`config.mk`:
```
export PLATFORM = asap7
export DESIGN_NAME = wb_arbiter_2to1
export DESIGN_NICKNAME = d
export VERILOG_FILES = /design/src/rtl/wb_arbiter_2to1.sv
export SDC_FILE = /design/constraint.sdc
export NUM_CORES = 1
export LEC_CHECK = 0
export ABC_AREA = 1
export BUFFER_PORTS_ARGS = -buffer_cell BUFx2_ASAP7_75t_R
export CORE_MARGIN = 1
export CORE_UTILIZATION = 35
export CORNER = WC
export DETAILED_ROUTE_END_ITERATION = 10
export GPL_TIMING_DRIVEN = 0
export PLACE_DENSITY = 0.84
export SLEW_MARGIN = 20
export SYNTH_ARGS = -nofsm -noshare
export SYNTH_HDL_FRONTEND = slang
export SYNTH_SLANG_ARGS = --single-unit
```
`constraint.sdc`:
```
# times in ps, capacitances in fF
create_clock -name clk_i -period 470 [get_ports clk_i]
set_clock_uncertainty 5 [all_clocks]
set_input_delay 47 -clock clk_i [delete_from_list [all_inputs] [get_ports clk_i]]
set_output_delay 47 -clock clk_i [all_outputs]
set_load 0.5 [all_outputs]
```
`src/rtl/wb_arbiter_2to1.sv`:
```
// wb_arbiter_2to1: two-master, one-slave Wishbone classic arbiter.
// Shares one slave between master 0 (instruction fetch) and master 1 (data).
// Ownership is held for a whole Wishbone cycle (cyc high). Simultaneous
// requests from IDLE are resolved round-robin against the previous owner.
// Optional watchdog (compile with `define WB_ARBITER_TIMEOUT_EN) errors a
// cycle whose strobe has gone TIMEOUT_CYCLES clocks without a termination.
module wb_arbiter_2to1 #(
  parameter int unsigned TIMEOUT_CYCLES = 16
) (
  input  logic        clk_i,
  input  logic        rst_ni,
  // master 0
  input  logic        m0_cyc_i,
  input  logic        m0_stb_i,
  input  logic        m0_we_i,
  input  logic [31:0] m0_adr_i,
  input  logic [3:0]  m0_sel_i,
  input  logic [31:0] m0_dat_i,
  output logic [31:0] m0_dat_o,
  output logic        m0_ack_o,
  output logic        m0_err_o,
  output logic        m0_rty_o,
  // master 1
  input  logic        m1_cyc_i,
  input  logic        m1_stb_i,
  input  logic        m1_we_i,
  input  logic [31:0] m1_adr_i,
  input  logic [3:0]  m1_sel_i,
  input  logic [31:0] m1_dat_i,
  output logic [31:0] m1_dat_o,
  output logic        m1_ack_o,
  output logic        m1_err_o,
  output logic        m1_rty_o,
  // slave
  output logic        s_cyc_o,
  output logic        s_stb_o,
  output logic        s_we_o,
  output logic [31:0] s_adr_o,
  output logic [3:0]  s_sel_o,
  output logic [31:0] s_dat_o,
  input  logic [31:0] s_dat_i,
  input  logic        s_ack_i,
  input  logic        s_err_i,
  input  logic        s_rty_i,
  // owner indication
  output logic [1:0]  grant_o
);

  typedef enum logic [1:0] {
    IDLE = 2'd0,
    OWN0 = 2'd1,
    OWN1 = 2'd2
  } state_e;

  state_e      state_q, state_d;
  logic        last_q, last_d;     // most recent owner: 0 = m0, 1 = m1
  logic [1:0]  grant_q, grant_d;   // one-hot copy of the state, drives the muxes
  logic        wd_err;             // watchdog firing this cycle
  logic        own_stb;            // owner's strobe before watchdog gating

  // Ownership decision: hold for the whole cycle, hand over directly if the
  // other master is waiting, round-robin on a tie from IDLE.
  always_comb begin
    state_d = state_q;
    last_d  = last_q;
    unique case (state_q)
      IDLE: begin
        if (m0_cyc_i && m1_cyc_i) begin
          state_d = last_q ? OWN0 : OWN1;
        end else if (m0_cyc_i) begin
          state_d = OWN0;
        end else if (m1_cyc_i) begin
          state_d = OWN1;
        end
      end
      OWN0: begin
        if (!m0_cyc_i) begin
          last_d  = 1'b0;
          state_d = m1_cyc_i ? OWN1 : IDLE;
        end
      end
      OWN1: begin
        if (!m1_cyc_i) begin
          last_d  = 1'b1;
          state_d = m0_cyc_i ? OWN0 : IDLE;
        end
      end
      default: state_d = IDLE;
    endcase
    grant_d = {state_d == OWN1, state_d == OWN0};
  end

  // Arbiter state and registered grant; reset favours m0 on the first tie.
  always_ff @(posedge clk_i or negedge rst_ni) begin
    if (!rst_ni) begin
      state_q <= IDLE;
      last_q  <= 1'b1;
      grant_q <= 2'b00;
    end else begin
      state_q <= state_d;
      last_q  <= last_d;
      grant_q <= grant_d;
    end
  end

  assign grant_o = grant_q;

  // Route the owner's request to the slave; everything is zero while idle.
  always_comb begin
    s_cyc_o = 1'b0;
    own_stb = 1'b0;
    s_we_o  = 1'b0;
    s_adr_o = '0;
    s_sel_o = '0;
    s_dat_o = '0;
    if (grant_q[0]) begin
      s_cyc_o = m0_cyc_i;
      own_stb = m0_stb_i;
      s_we_o  = m0_we_i;
      s_adr_o = m0_adr_i;
      s_sel_o = m0_sel_i;
      s_dat_o = m0_dat_i;
    end else if (grant_q[1]) begin
      s_cyc_o = m1_cyc_i;
      own_stb = m1_stb_i;
      s_we_o  = m1_we_i;
      s_adr_o = m1_adr_i;
      s_sel_o = m1_sel_i;
      s_dat_o = m1_dat_i;
    end
  end

  // A watchdog error replaces the slave's strobe so the slave never sees a
  // transfer the master has already been told failed.
  assign s_stb_o = own_stb & ~wd_err;

  // Terminations and read data go back only to the current owner.
  always_comb begin
    m0_dat_o = '0;
    m0_ack_o = 1'b0;
    m0_err_o = 1'b0;
    m0_rty_o = 1'b0;
    m1_dat_o = '0;
    m1_ack_o = 1'b0;
    m1_err_o = 1'b0;
    m1_rty_o = 1'b0;
    if (grant_q[0]) begin
      m0_dat_o = s_dat_i;
      m0_ack_o = s_ack_i & ~wd_err;
      m0_err_o = s_err_i | wd_err;
      m0_rty_o = s_rty_i & ~wd_err;
    end else if (grant_q[1]) begin
      m1_dat_o = s_dat_i;
      m1_ack_o = s_ack_i & ~wd_err;
      m1_err_o = s_err_i | wd_err;
      m1_rty_o = s_rty_i & ~wd_err;
    end
  end

  if (TIMEOUT_CYCLES < 2) begin : g_bad_timeout
    $error("wb_arbiter_2to1: TIMEOUT_CYCLES must be at least 2");
  end

`ifdef WB_ARBITER_TIMEOUT_EN
  localparam int unsigned CNT_W = $clog2(TIMEOUT_CYCLES + 1);

  logic [CNT_W-1:0] wd_cnt_q, wd_cnt_d;
  logic             to_q, to_d;
  logic             slv_term;

  assign slv_term = s_ack_i | s_err_i | s_rty_i;

  // Count consecutive unanswered strobes of the current owner; fire once on
  // reaching the limit and start over, so a master that keeps strobing gets
  // a fresh error every TIMEOUT_CYCLES + 1 clocks.
  always_comb begin
    wd_cnt_d = wd_cnt_q;
    to_d     = 1'b0;
    if ((state_q == IDLE) || (state_d != state_q)) begin
      wd_cnt_d = '0;
    end else if (slv_term) begin
      wd_cnt_d = '0;
    end else if (s_stb_o) begin
      if (wd_cnt_q == CNT_W'(TIMEOUT_CYCLES - 1)) begin
        wd_cnt_d = '0;
        to_d     = 1'b1;
      end else begin
        wd_cnt_d = wd_cnt_q + CNT_W'(1);
      end
    end
  end

  // Watchdog counter and its one-cycle error pulse.
  always_ff @(posedge clk_i or negedge rst_ni) begin
    if (!rst_ni) begin
      wd_cnt_q <= '0;
      to_q     <= 1'b0;
    end else begin
      wd_cnt_q <= wd_cnt_d;
      to_q     <= to_d;
    end
  end

  assign wd_err = to_q;
`else
  assign wd_err = 1'b0;
`endif

endmodule

```
After elaboration in Yosys (flattened, before gate mapping)
Cells that the tools add are included.

operators by class
  reduce and logical (&&, ||, !) cells = 4
  mux-type cells = 36
  equal/unequal tests = 6

operators by type and width
  operator              count
  $mux W32              7
  $mux W1               18
  $mux W2               7
  $mux W4               2
  $pmux W2 S3           1
  $eq A2 B1 Y1 const B  2
  $eq A2 B2 Y1 const B  2
  $ne A2 B2 Y1 const B  2
  $reduce_and A3 Y1     1
  $logic_not A2 Y1      1
  $pmux W1 S2           1
  $reduce_bool A2 Y1    1
  $logic_and A1 B1 Y1   1

word-level totals
  output and inout port bits = 143
  bits of input ports = 179
  register bits = 5
  logic and storage cells = 49

Longest topological paths before layout
Gate-level depths: netlist of run 1.

  depth after elaboration = 5
  mapped depth = 6
  mapped depth without buffers = 4

Worst setup path before layout of run 1
OpenSTA, ideal clock, no wires.

  path kind = reg-to-output
  start = register grant_q[1] (netlist: grant_o[1])
  end = output m1_dat_o[22]
  buffers on the path = 2
  arrival = 256.8 ps
  path slack = 161.2 ps
  stages on the path, launching flop included = 5
  cells stage by stage = DFFASRHQNx1 > INVx1 > BUFx3 > BUFx6f > AND3x1

between the ends
  longest elaborated chain between the ends = 2

ends and longest elaborated chain
  element                 RTL line  source
  from (decl)             57        logic [1:0] grant_q, grant_d;
  from (signal assigned)  102       grant_q <= grant_d;
  $mux W32                152       end else if (grant_q[1]) begin
  $mux W32                147       if (grant_q[0]) begin
  to (decl)               30        output logic [31:0] m1_dat_o,

No other way between the ends.

Final worst setup path of run 1
  start = register grant_q[1] (netlist: grant_o[1])
  end = output m1_dat_o[30]

The elaborated chain is that of the path after synthesis.

==> metrics.md, run 1 <==
| Metric | Value |
|---|---|
| Drt pass-1 iters | `3` |
| Clock buffer depth | `2` |
| # nets final | `between 800 and 900` |
| Worst Path Arrival | `roughly 360 ps` |
| Final Util | `approximately 70%` |
| Post-DR wirelength/cell | `1.745 µm` |
| Reg2reg start | `grant_o[0]` |
| IO Pins | `between 300 and 400` |
| Sequential area share after synthesis | `4.077%` |
| Final setup viols | `0` |
| DIE AREA | `~120 µm²` |
| Inserted Diodes | `0` |
| Unrepaired setup endpoints after global routing | `no` |
| Largest net degree at the start of global routing | `11` |
| Switch share | `a little over two fifths` |
| Total track usage | `about an eighth` |
| VDD IR max | `1.101 mV` |
| Critical Path Sink Type | `output pin` |
| Avg Cell Area, Syn | `0.07835 µm²` |
| Most frequent cells in the layout | `BUFx2 (337), INVx1 (100), NOR2x1 (99), AO21x1 (70), AND3x1 (35)` |
| Synth warn | `1` |
| Hold Vio Cnt, Final | `0` |
| Worst hold path class | `primary input to async pin` |
| Drt initial violations | `76` |
| Core area | `~77 µm²` |
| Final period util | `between 80 and 90%` |
| M2 Usage GRT | `between 20 and 30%` |
| Fillcell total | `480` |
| Buffers on Ports | `roughly 320` |
| Remaining antenna violation count after routing | `0` |
| Comb pwr share | `90.6%` |
| Yosys top cell area share | `31.05%` |
| Hold_ws | `between 1.5 and 2 ps` |
| Worst-margin pin slew | `a little over 80 ps` |
| Commonest non-fill, non-tap cell in the layout | `BUFx2` |
| Hpwl dp | `1192 µm` |
| M3 GRT Util | `between 20% and 30%` |
| CP Max Fanout | `10` |
| GRT Max-Usage Layer | `M2` |
| Setup CP Type | `flip-flop to output pin` |
| Power per standard cell area | `just under 4000 nW/µm²` |
| Psw | `about 0.000090 W` |
| GRT Residual Overflow | `0` |
| Clock power share | `between 4 and 5%` |
| DRC viols | `0` |
| RePlAce Congestion | `roughly 0.62` |
| Crit path cell chain | `INVx1 -> BUFx3 -> BUFx6f -> AND3x1 -> BUFx2` |
| Largest cells by area after synthesis | `NOR2x1 (31%), AO21x1 (22%), INVx1 (16%)` |
| CTS H-tree lvls | `1` |
| Post-synthesis instance total | `356` |
| CTS root buffer | `BUFx2` |
| Dpl ws | `roughly 110 ps` |
| Starting Density | `36.45%` |
| Chip Width | `10.93 µm` |
| Largest delay contributor family on the critical path | `buffers and inverters` |
| Synthesized area | `approximately 28 µm²` |
| Slew headroom | `roughly three quarters` |
| GR Layer Usage M4 | `approximately 8%` |
| Clock latency on the worst-skew pair | `between 40 and 50 ps` |
| Final Worst Setup Slack | `a little under 60 ps` |
| Fin crit period | `411.6 ps` |
| Worst path max stage delay | `112 ps` |
| Max-cap viol count | `0` |
| Vias per cell | `~5.6` |
| CTS tree | `built` |
| Largest area contributor in the netlist | `NOR2x1` |
| Final WL | `~1300 µm` |
| Vias | `between 4000 and 5000` |
| Num CTS Buffers | `3` |
| FMAX | `roughly 2.4 GHz` |
| Internal power | `approximately 0.00012 W` |
| Synthesis-to-layout area growth | `92.21%` |
| Number of distinct library cells after synthesis | `18` |
| CP max stage cell | `DFFASRHQNx1` |
| Tot Pwr | `about 0.00021 W` |
| Slew Limit Fails | `0` |
| First-pass GRT wire length | `roughly 2000 µm` |
| Clock slew at reported path FFs | `approximately 14 ps` |
| Vias in the first global route | `roughly 4100` |
| Worst EP required | `between 400 and 500 ps` |
| Num rows | `32` |
| Leak | `710.0 nW` |
| Startpoint class of the critical path | `flip-flop` |
| Sequential power share | `between 4 and 5%` |
| Flops & latches, synth | `3` |
| Worst Setup SP | `grant_o[1]` |
| Share of cells above drive strength 1 | `between 50% and 60%` |
| Worst path bufs/invs | `4` |
| Die height | `10.93 µm` |
| Post-route setup TNS | `0 ps` |
| Clock sinks | `3` |
| Status | `finished clean` |
[final timing paths]
check | endpoint | slack [ps] | depth (start not counted)
min in group clk_i | grant_o[0] | 29 | 3
hold / removal | last_q | 2 | 2
setup reg to reg | last_q | 163 | 6
hold reg to reg | last_q | 87 | 1
setup / recovery | m1_dat_o[30] | 58 | 5
max in group asynchronous | last_q | 423 | 2
[through the flow]
stage / instance area, µm² / instances
floorplan: 27.98 / 358
global placement: 53.25 / 743
detailed placement: 53.25 / 743
CTS: 53.61 / 748
global route: 53.61 / 748
finish: 53.61 / 748
[power groups by stage]
stage / clock network, W / logic [W] / registers (W)
after floorplan: 0 / 0.000107 / 0.0000102
after global placement: 0 / 0.000190 / 0.0000104
after detailed placement: 0 / 0.000192 / 0.0000105
after CTS: 0.00000970 / 0.000193 / 0.0000104
after global routing: 0.0000101 / 0.000201 / 0.0000105
final: 0.00000952 / 0.000191 / 0.0000104
[state kept, by name, summed over array words and instances (netlist names)]
register / count
last_q: 1
grant_o: 2
[metal layers]
metal,share of wire [%],routed length (µm),up-vias
M5,10,135,0
M4,17,220,165
M2,33,429,1895
M7,0,0,-
M1,-,-,1703
M6,0,0,0
M3,40,520,433
[cell usage after synthesis]
| master | number |
|---|---|
| NOR2x1 | 99 |
| OAI22x1 | 1 |
| AND3x1 | 35 |
| NOR2x2 | 1 |
| INVx1 | 100 |
| BUFx3 | 13 |
| AO21x1 | 70 |
| INVx3 | 1 |
| BUFx6f | 3 |
| OA21x2 | 1 |
| DFFASRHQNx1 | 3 |
| AND2x2 | 9 |
| OAI21x1 | 2 |
| NOR3x1 | 1 |
| AOI21x1 | 1 |
| TIEHIx1 | 1 |
| NAND2x1 | 4 |
| BUFx2 | 11 |
[cell type report]
type | count | area [µm²] | share of cell area [%]
Tie cell | 3 | 0.1312 | 0.2448
Tap cell | 64 | 1.866 | 3.481
Buffer | 27 | 2.377 | 4.433
Multi-Input combinational cell | 224 | 19.89 | 37.10
Timing Repair Buffer | 322 | 23.47 | 43.79
Inverter | 101 | 4.447 | 8.295
Clock buffer | 4 | 0.2916 | 0.5439
Sequential cell | 3 | 1.137 | 2.121
[cell families after synthesis]
kind of cell           share of synthesized area, %
buffers and inverters                         24.46
flip-flops                                    4.077
AO/OA/AOI/OAI                                 24.10
other                                        0.1568
AND/OR/NAND/NOR                               47.20
[repair_timing]
action,in CTS,in global routing
setup buffers,0,0
hold endpoints to repair,3,0
hold buffers,1,0
gates resized for setup,0,0
[worst register-to-register path: stages (launching register included)]
cell,delay (ps)
DFFASRHQNx1,84
BUFx6f,38
INVx3,19
NOR2x2,37
BUFx3,55
NAND2x1,22
OAI21x1,14
(Power assumes the default switching activity.)
==> inputs of run 2 (changes only) <==
--- a/config.mk
+++ b/config.mk
@@ -5,10 +5,11 @@
 export SDC_FILE = /design/constraint.sdc
 export NUM_CORES = 1
 export LEC_CHECK = 0
-export ABC_AREA = 1
+export ABC_AREA = 0
 export BUFFER_PORTS_ARGS = -buffer_cell BUFx2_ASAP7_75t_R
+export CORE_ASPECT_RATIO = 0.7
 export CORE_MARGIN = 1
-export CORE_UTILIZATION = 35
+export CORE_UTILIZATION = 34
 export CORNER = WC
 export DETAILED_ROUTE_END_ITERATION = 10
 export GPL_TIMING_DRIVEN = 0
==> metrics.md, run 2 <==
| Metric | Value |
|---|---|
| Internal power | `between 0.00015 and 0.0002 W` |
| Synthesized area | `26.35 µm²` |
| DRC viols | `0` |
| Final Worst Setup Slack | `62.16 ps` |
| Most frequent cells in the layout | `BUFx2 (337), AND3x1 (96), AO21x2 (64), AND2x2 (36), AND3x2 (10)` |
| Yosys top cell area share | `a little under a third` |
| CP max stage cell | `DFFASRHQNx1` |
| Post-DR wirelength/cell | `roughly 2.1 µm` |
| Final Util | `70.42%` |
| DR WL M4 | `~280 µm` |
| Largest net degree at the start of global routing | `11` |
| CTS root buffer | `BUFx2` |
| Critical Path Sink Type | `output pin` |
| Slew headroom | `a little over two thirds` |
| First-pass GRT wire length | `roughly 2000 µm` |
| Worst path max stage delay | `123 ps` |
| Worst Path Arrival | `around 360 ps` |
| Startpoint class of the critical path | `flip-flop` |
| Drt pass-1 iters | `2` |
| WL M2 | `a little under 400 µm` |
| Routed wl M3 | `about 500 µm` |
| Comb pwr share | `92.1%` |
| Worst-margin pin slew | `between 90 and 100 ps` |
| Largest area contributor in the netlist | `AND3x1` |
| Final period util | `approximately 87%` |
| Post-route setup TNS | `0 ps` |
| Avg Cell Area, Syn | `roughly 0.1 µm²` |
| Clock buffer depth | `2` |
| Num CTS Buffers | `3` |
| Flops & latches, synth | `3` |
| Max-cap viol count | `0` |
| Psw | `0.00009451 W` |
| Post-synthesis instance total | `between 200 and 300` |
| Hold Vio Cnt, Final | `0` |
| Largest cells by area after synthesis | `AND3x1 (32%), AO21x2 (25%), AND2x2 (12%)` |
| Switch share | `37.36%` |
| Share of cells above drive strength 1 | `around four fifths` |
| Sequential area share after synthesis | `4.317%` |
| Synth warn | `1` |
| DIE AREA | `117.3 µm²` |
| Number of distinct library cells after synthesis | `17` |
| Chip Width | `approximately 13 µm` |
| Power per standard cell area | `about 4900 nW/µm²` |
| Drt initial violations | `about 120` |
| Most common cell in the netlist | `AND3x1` |
| Inserted Diodes | `0` |
| Vias in the first global route | `~3900` |
| Final setup viols | `0` |
| Core area | `roughly 74 µm²` |
| Resize count post-CTS | `0` |
| Worst path bufs/invs | `3` |
| Sequential power share | `between 4 and 5%` |
| Buffers on Ports | `321` |
| CTS H-tree lvls | `1` |
| Async S/R FF share, synth | `100.0%` |
| Vias | `around 4100` |
| Total track usage | `13.30%` |
| Final WL | `approximately 1300 µm` |
| Hpwl dp | `about 1200 µm` |
| Crit path cell chain | `INVx6 -> BUFx4f -> AND3x1 -> AO21x2 -> BUFx2` |
| Dpl ws | `roughly 120 ps` |
| # nets final | `a little under 800` |
| Slew Limit Fails | `0` |
| Fin crit period | `407.8 ps` |
| Vias per cell | `6.308` |
| FMAX | `between 2 and 2.5 GHz` |
| Clock power share | `3.8%` |
| Num rows | `26` |
| Worst hold path class | `primary input to async pin` |
| Status | `finished clean` |
| Commonest non-fill, non-tap cell in the layout | `BUFx2` |
| VDD IR max | `2.014 mV` |
| Die height | `9.365 µm` |
| CP Max Fanout | `10` |
| Synth top cells by count | `AND3x1 (96), AO21x2 (64), AND2x2 (36), AND3x2 (10), BUFx2 (10)` |
| Leak | `796.1 nW` |
| Most used flip-flop cell after synthesis | `DFFASRHQNx1` |
| Tot Pwr | `approximately 0.00025 W` |
| CTS tree | `built` |
| Setup CP Type | `flip-flop to output pin` |
| Fillcell total | `between 400 and 500` |
| Max reg flops | `2` |
| Hold_ws | `4.059 ps` |
| Clock latency on the worst-skew pair | `roughly 51 ps` |
| GRT Residual Overflow | `0` |
| Remaining antenna violation count after routing | `0` |
| Unrepaired setup endpoints after global routing | `no` |
| Clock sinks | `3` |
| IO Pins | `about 320` |
| Clock slew at reported path FFs | `15 ps` |
| Synthesis-to-layout area growth | `96.57%` |
| Largest delay contributor family on the critical path | `flip-flops` |
| RePlAce Congestion | `approximately 0.63` |
| Starting Density | `a little over a third` |
| Worst EP required | `around 420 ps` |
[run 2: changes by cell type after synthesis, moves of 2 or more]
cell,change
AO21x2,+64
NAND2x1,-4
INVx1,-99
INVx6,+2
AND3x2,+10
AND2x2,+27
NOR2x1,-99
OAI21x1,-2
BUFx12f,+7
OA21x2,+2
AND3x1,+61
BUFx3,-4
BUFx4f,+5
AO21x1,-61
[run 2: stage by stage]
stage          instance area, µm²  std cells
2_1_floorplan               26.43        264
3_3_place_gp                51.35        637
3_5_place_dp                51.35        637
4_1_cts                     51.79        643
5_1_grt                     51.79        643
6_report                    51.79        643
[run 2: repair_timing]
item,CTS,global route
hold buffers,2,0
endpoints found under the hold margin,3,0
setup buffers,0,0
[run 2: final timing paths]
path | start | end | slack (ps) | cells after the start
min | rst_ni | grant_o[0] | 4 | 2
max in group asynchronous | rst_ni | last_q | 401 | 3
max | grant_o[1] | s_dat_o[25] | 62 | 5
max reg2reg | grant_o[1] | grant_o[1] | 170 | 4
min reg2reg | last_q | last_q | 113 | 2
min in group clk_i | m1_cyc_i | grant_o[1] | 23 | 2
[run 2: cell families (layout without fill, tap and decap cells)]
kind of cell | Yosys count | in the layout | share of synthesized area, %
AO/OA/AOI/OAI | 78 | 78 | 29.83
buffers and inverters | 37 | 364 | 17.65
flip-flops | 3 | 3 | 4.317
other | 1 | 3 | 0.1660
AND/OR/NAND/NOR | 143 | 143 | 48.04
[run 2: layout make-up]
class	instances	area, µm²	share of cell area, %
multi-input cells	221	20.51	39.61
plain buffers	34	4.374	8.446
inverters	3	0.2770	0.5349
flip-flops and latches	3	1.137	2.196
clock buffers	4	0.2916	0.5631
tie cells	3	0.1312	0.2534
repair buffers	323	23.55	45.47
well taps	52	1.516	2.928
[run 2: metal layers]
metal  global-route usage (%)  part of all wire, %
M2                      25.00                   30
M3                      21.71                   37
M4                      10.85                   21
M5                      8.951                   12
M6                          0                    0
M7                          0                    0
[run 2: power groups by stage]
stage,clock (W),combinational (W),sequential [W]
2_1_floorplan,0,0.000142,0.0000101
3_3_place_gp,0,0.000231,0.0000103
3_5_place_dp,0,0.000233,0.0000105
4_1_cts,0.00000995,0.000234,0.0000104
5_1_grt,0.0000104,0.000244,0.0000106
6_report,0.00000973,0.000233,0.0000103
==> inputs of run 3 (changes only) <==
--- a/config.mk
+++ b/config.mk
@@ -12,7 +12,6 @@
 export CORE_UTILIZATION = 34
 export CORNER = WC
 export DETAILED_ROUTE_END_ITERATION = 10
-export GPL_TIMING_DRIVEN = 0
 export PLACE_DENSITY = 0.84
 export SLEW_MARGIN = 20
 export SYNTH_ARGS = -nofsm -noshare
==> metrics.md, run 3 (synthesis results as in run 2) <==
| Metric | Value |
|---|---|
| Status | `finished, violations left` |
| Failing checks | `negative setup slack` |
| Final period util | `104.8%` |
| Most frequent cells in the layout | `BUFx2 (326), AND3x1 (96), AO21x2 (64), AND2x2 (36), AND3x2 (10)` |
| Startpoint class of the critical path | `flip-flop` |
| First-pass GRT wire length | `between 1500 and 2000 µm` |
| FMAX | `~2.0 GHz` |
| Final Worst Setup Slack | `-22.67 ps` |
| GRT Residual Overflow | `0` |
| WL M2 | `between 300 and 400 µm` |
| Core area | `about 74 µm²` |
| Starting Density | `a little over a third` |
| CTS tree | `built` |
| Clock slew at reported path FFs | `14 ps` |
| Vias | `3992` |
| Max-cap viol count | `0` |
| VDD IR max | `1.821 mV` |
| DR WL M4 | `around 270 µm` |
| Crit path cell chain | `BUFx8 -> AND3x1 -> AO21x2 -> BUFx2` |
| Postcts setup bufs | `0` |
| DRC viols | `0` |
| Largest delay contributor family on the critical path | `buffers and inverters` |
| Num CTS Buffers | `3` |
| CTS H-tree lvls | `1` |
| Slew Limit Fails | `0` |
| Leak | `720.7 nW` |
| # nets final | `between 700 and 800` |
| Hpwl dp | `~1100 µm` |
| Buffers on Ports | `321` |
| Die height | `around 9.4 µm` |
| Setup CP Type | `flip-flop to output pin` |
| Num rows | `26` |
| Worst path max stage delay | `approximately 110 ps` |
| Hold Vio Cnt, Final | `0` |
| Worst EP required | `around 420 ps` |
| Fin crit period | `~490 ps` |
| IO Pins | `approximately 320` |
| Synthesis-to-layout area growth | `82.79%` |
| DIE AREA | `about 120 µm²` |
| CTS root buffer | `BUFx2` |
| Drt initial violations | `150` |
| Worst Path Arrival | `about 440 ps` |
| Total track usage | `12.52%` |
| Share of cells above drive strength 1 | `between 70% and 80%` |
| Dpl ws | `between 60 and 70 ps` |
| Unrepaired setup endpoints after global routing | `yes` |
| CP max stage cell | `DFFASRHQNx1` |
| Worst path bufs/invs | `2` |
| Final Non-Filler Cells | `slightly above 600` |
| Worst hold path class | `primary input to async pin` |
| Clock sinks | `3` |
| Multi-input logic area | `between 20 and 25 µm²` |
| Remaining antenna violation count after routing | `0` |
| Clock buffer depth | `2` |
| Largest net degree at the start of global routing | `110` |
| Critical Path Sink Type | `output pin` |
| Slew headroom | `21.86%` |
| Power per standard cell area | `4679 nW/µm²` |
| Max reg flops | `2` |
| Placed insts | `a little over 600` |
| Drt pass-1 iters | `3` |
| Inserted Diodes | `0` |
| Routed wl M3 | `between 500 and 600 µm` |
| Worst-margin pin slew | `250.1 ps` |
| Fillcell total | `approximately 420` |
| Post-DR wirelength/cell | `between 2 and 2.5 µm` |
| Final setup viols | `26` |
| Vias per cell | `between 6 and 7` |
| CP Max Fanout | `about 110` |
| Vias in the first global route | `3892` |
| Post-route setup TNS | `-502.3 ps` |
| Clock latency on the worst-skew pair | `around 50 ps` |
| Commonest non-fill, non-tap cell in the layout | `BUFx2` |
| Final WL | `roughly 1300 µm` |
| Chip Width | `between 10 and 15 µm` |
| Reg area | `about 1.1 µm²` |
| RePlAce Congestion | `roughly 0.62` |
[run 3: changes by cell type in the layout (fill, tap and decap cells not counted)]
| cell | before | now |
|---|---|---|
| BUFx12f | 7 | 0 |
| BUFx4f | 5 | 0 |
| BUFx3 | 9 | 2 |
| INVx6 | 2 | 1 |
| BUFx2 | 337 | 326 |
| INVx8 | 0 | 1 |
| BUFx8 | 0 | 1 |
[run 3: report_power, final]
part	total (W)	switching [W]	internal, W	leakage (nW)
registers	0.0000109	0.00000301	0.00000791	6.85
logic	0.000205	0.0000822	0.000122	710
clock network	0.00000963	0.00000303	0.00000660	3.77
[run 3: repair_timing]
item                       4_1_cts  5_1_grt
resized for setup                0        2
hold buffers                     1        0
setup endpoints to repair        0       63
hold endpoints to repair         3        0
[run 3: final cells by class]
class	instances	area share [%]
clock buffer	4	0.6055
sequential	3	2.361
tap	52	3.149
timing repair buffer	328	50.38
inverter	3	0.6358
multi-input combinational	221	42.60
tie	3	0.2725
[run 3: metal layers]
metal | global-route usage, % | part of all wire [%] | vias to the layer above
M1 | - | - | 1528
M4 | 10.04 | 20 | 172
M6 | 0 | 0 | 0
M5 | 8.414 | 12 | 0
M7 | 0 | 0 | -
M2 | 22.14 | 27 | 1824
M3 | 21.76 | 40 | 468
[run 3: worst paths after layout]
path | endpoint | slack, ps | start | depth (start not counted)
worst max-delay path | s_adr_o[15] | -23 | grant_o[0] | 4
worst min-delay path | last_q | 3 | rst_ni | 2
worst max register to register | grant_o[1] | 119 | grant_o[0] | 3
worst min register to register | last_q | 112 | last_q | 2
max in group asynchronous | last_q | 422 | rst_ni | 2
min in group clk_i | grant_o[1] | 28 | m1_cyc_i | 2
[run 3: through the flow]
step | power, W | hold slack, ps | area (µm²) | util (%)
floorplan | 0.0001521 | -0.8424 | 26.43 | -
global placement | 0.0002132 | 31.77 | 47.73 | 64.91
detailed placement | 0.0002150 | 32.41 | 47.73 | 64.91
CTS | 0.0002252 | 2.348 | 48.10 | 65.40
global route | 0.0002347 | 1.541 | 48.16 | 65.48
finish | 0.0002253 | 3.121 | 48.16 | 65.48
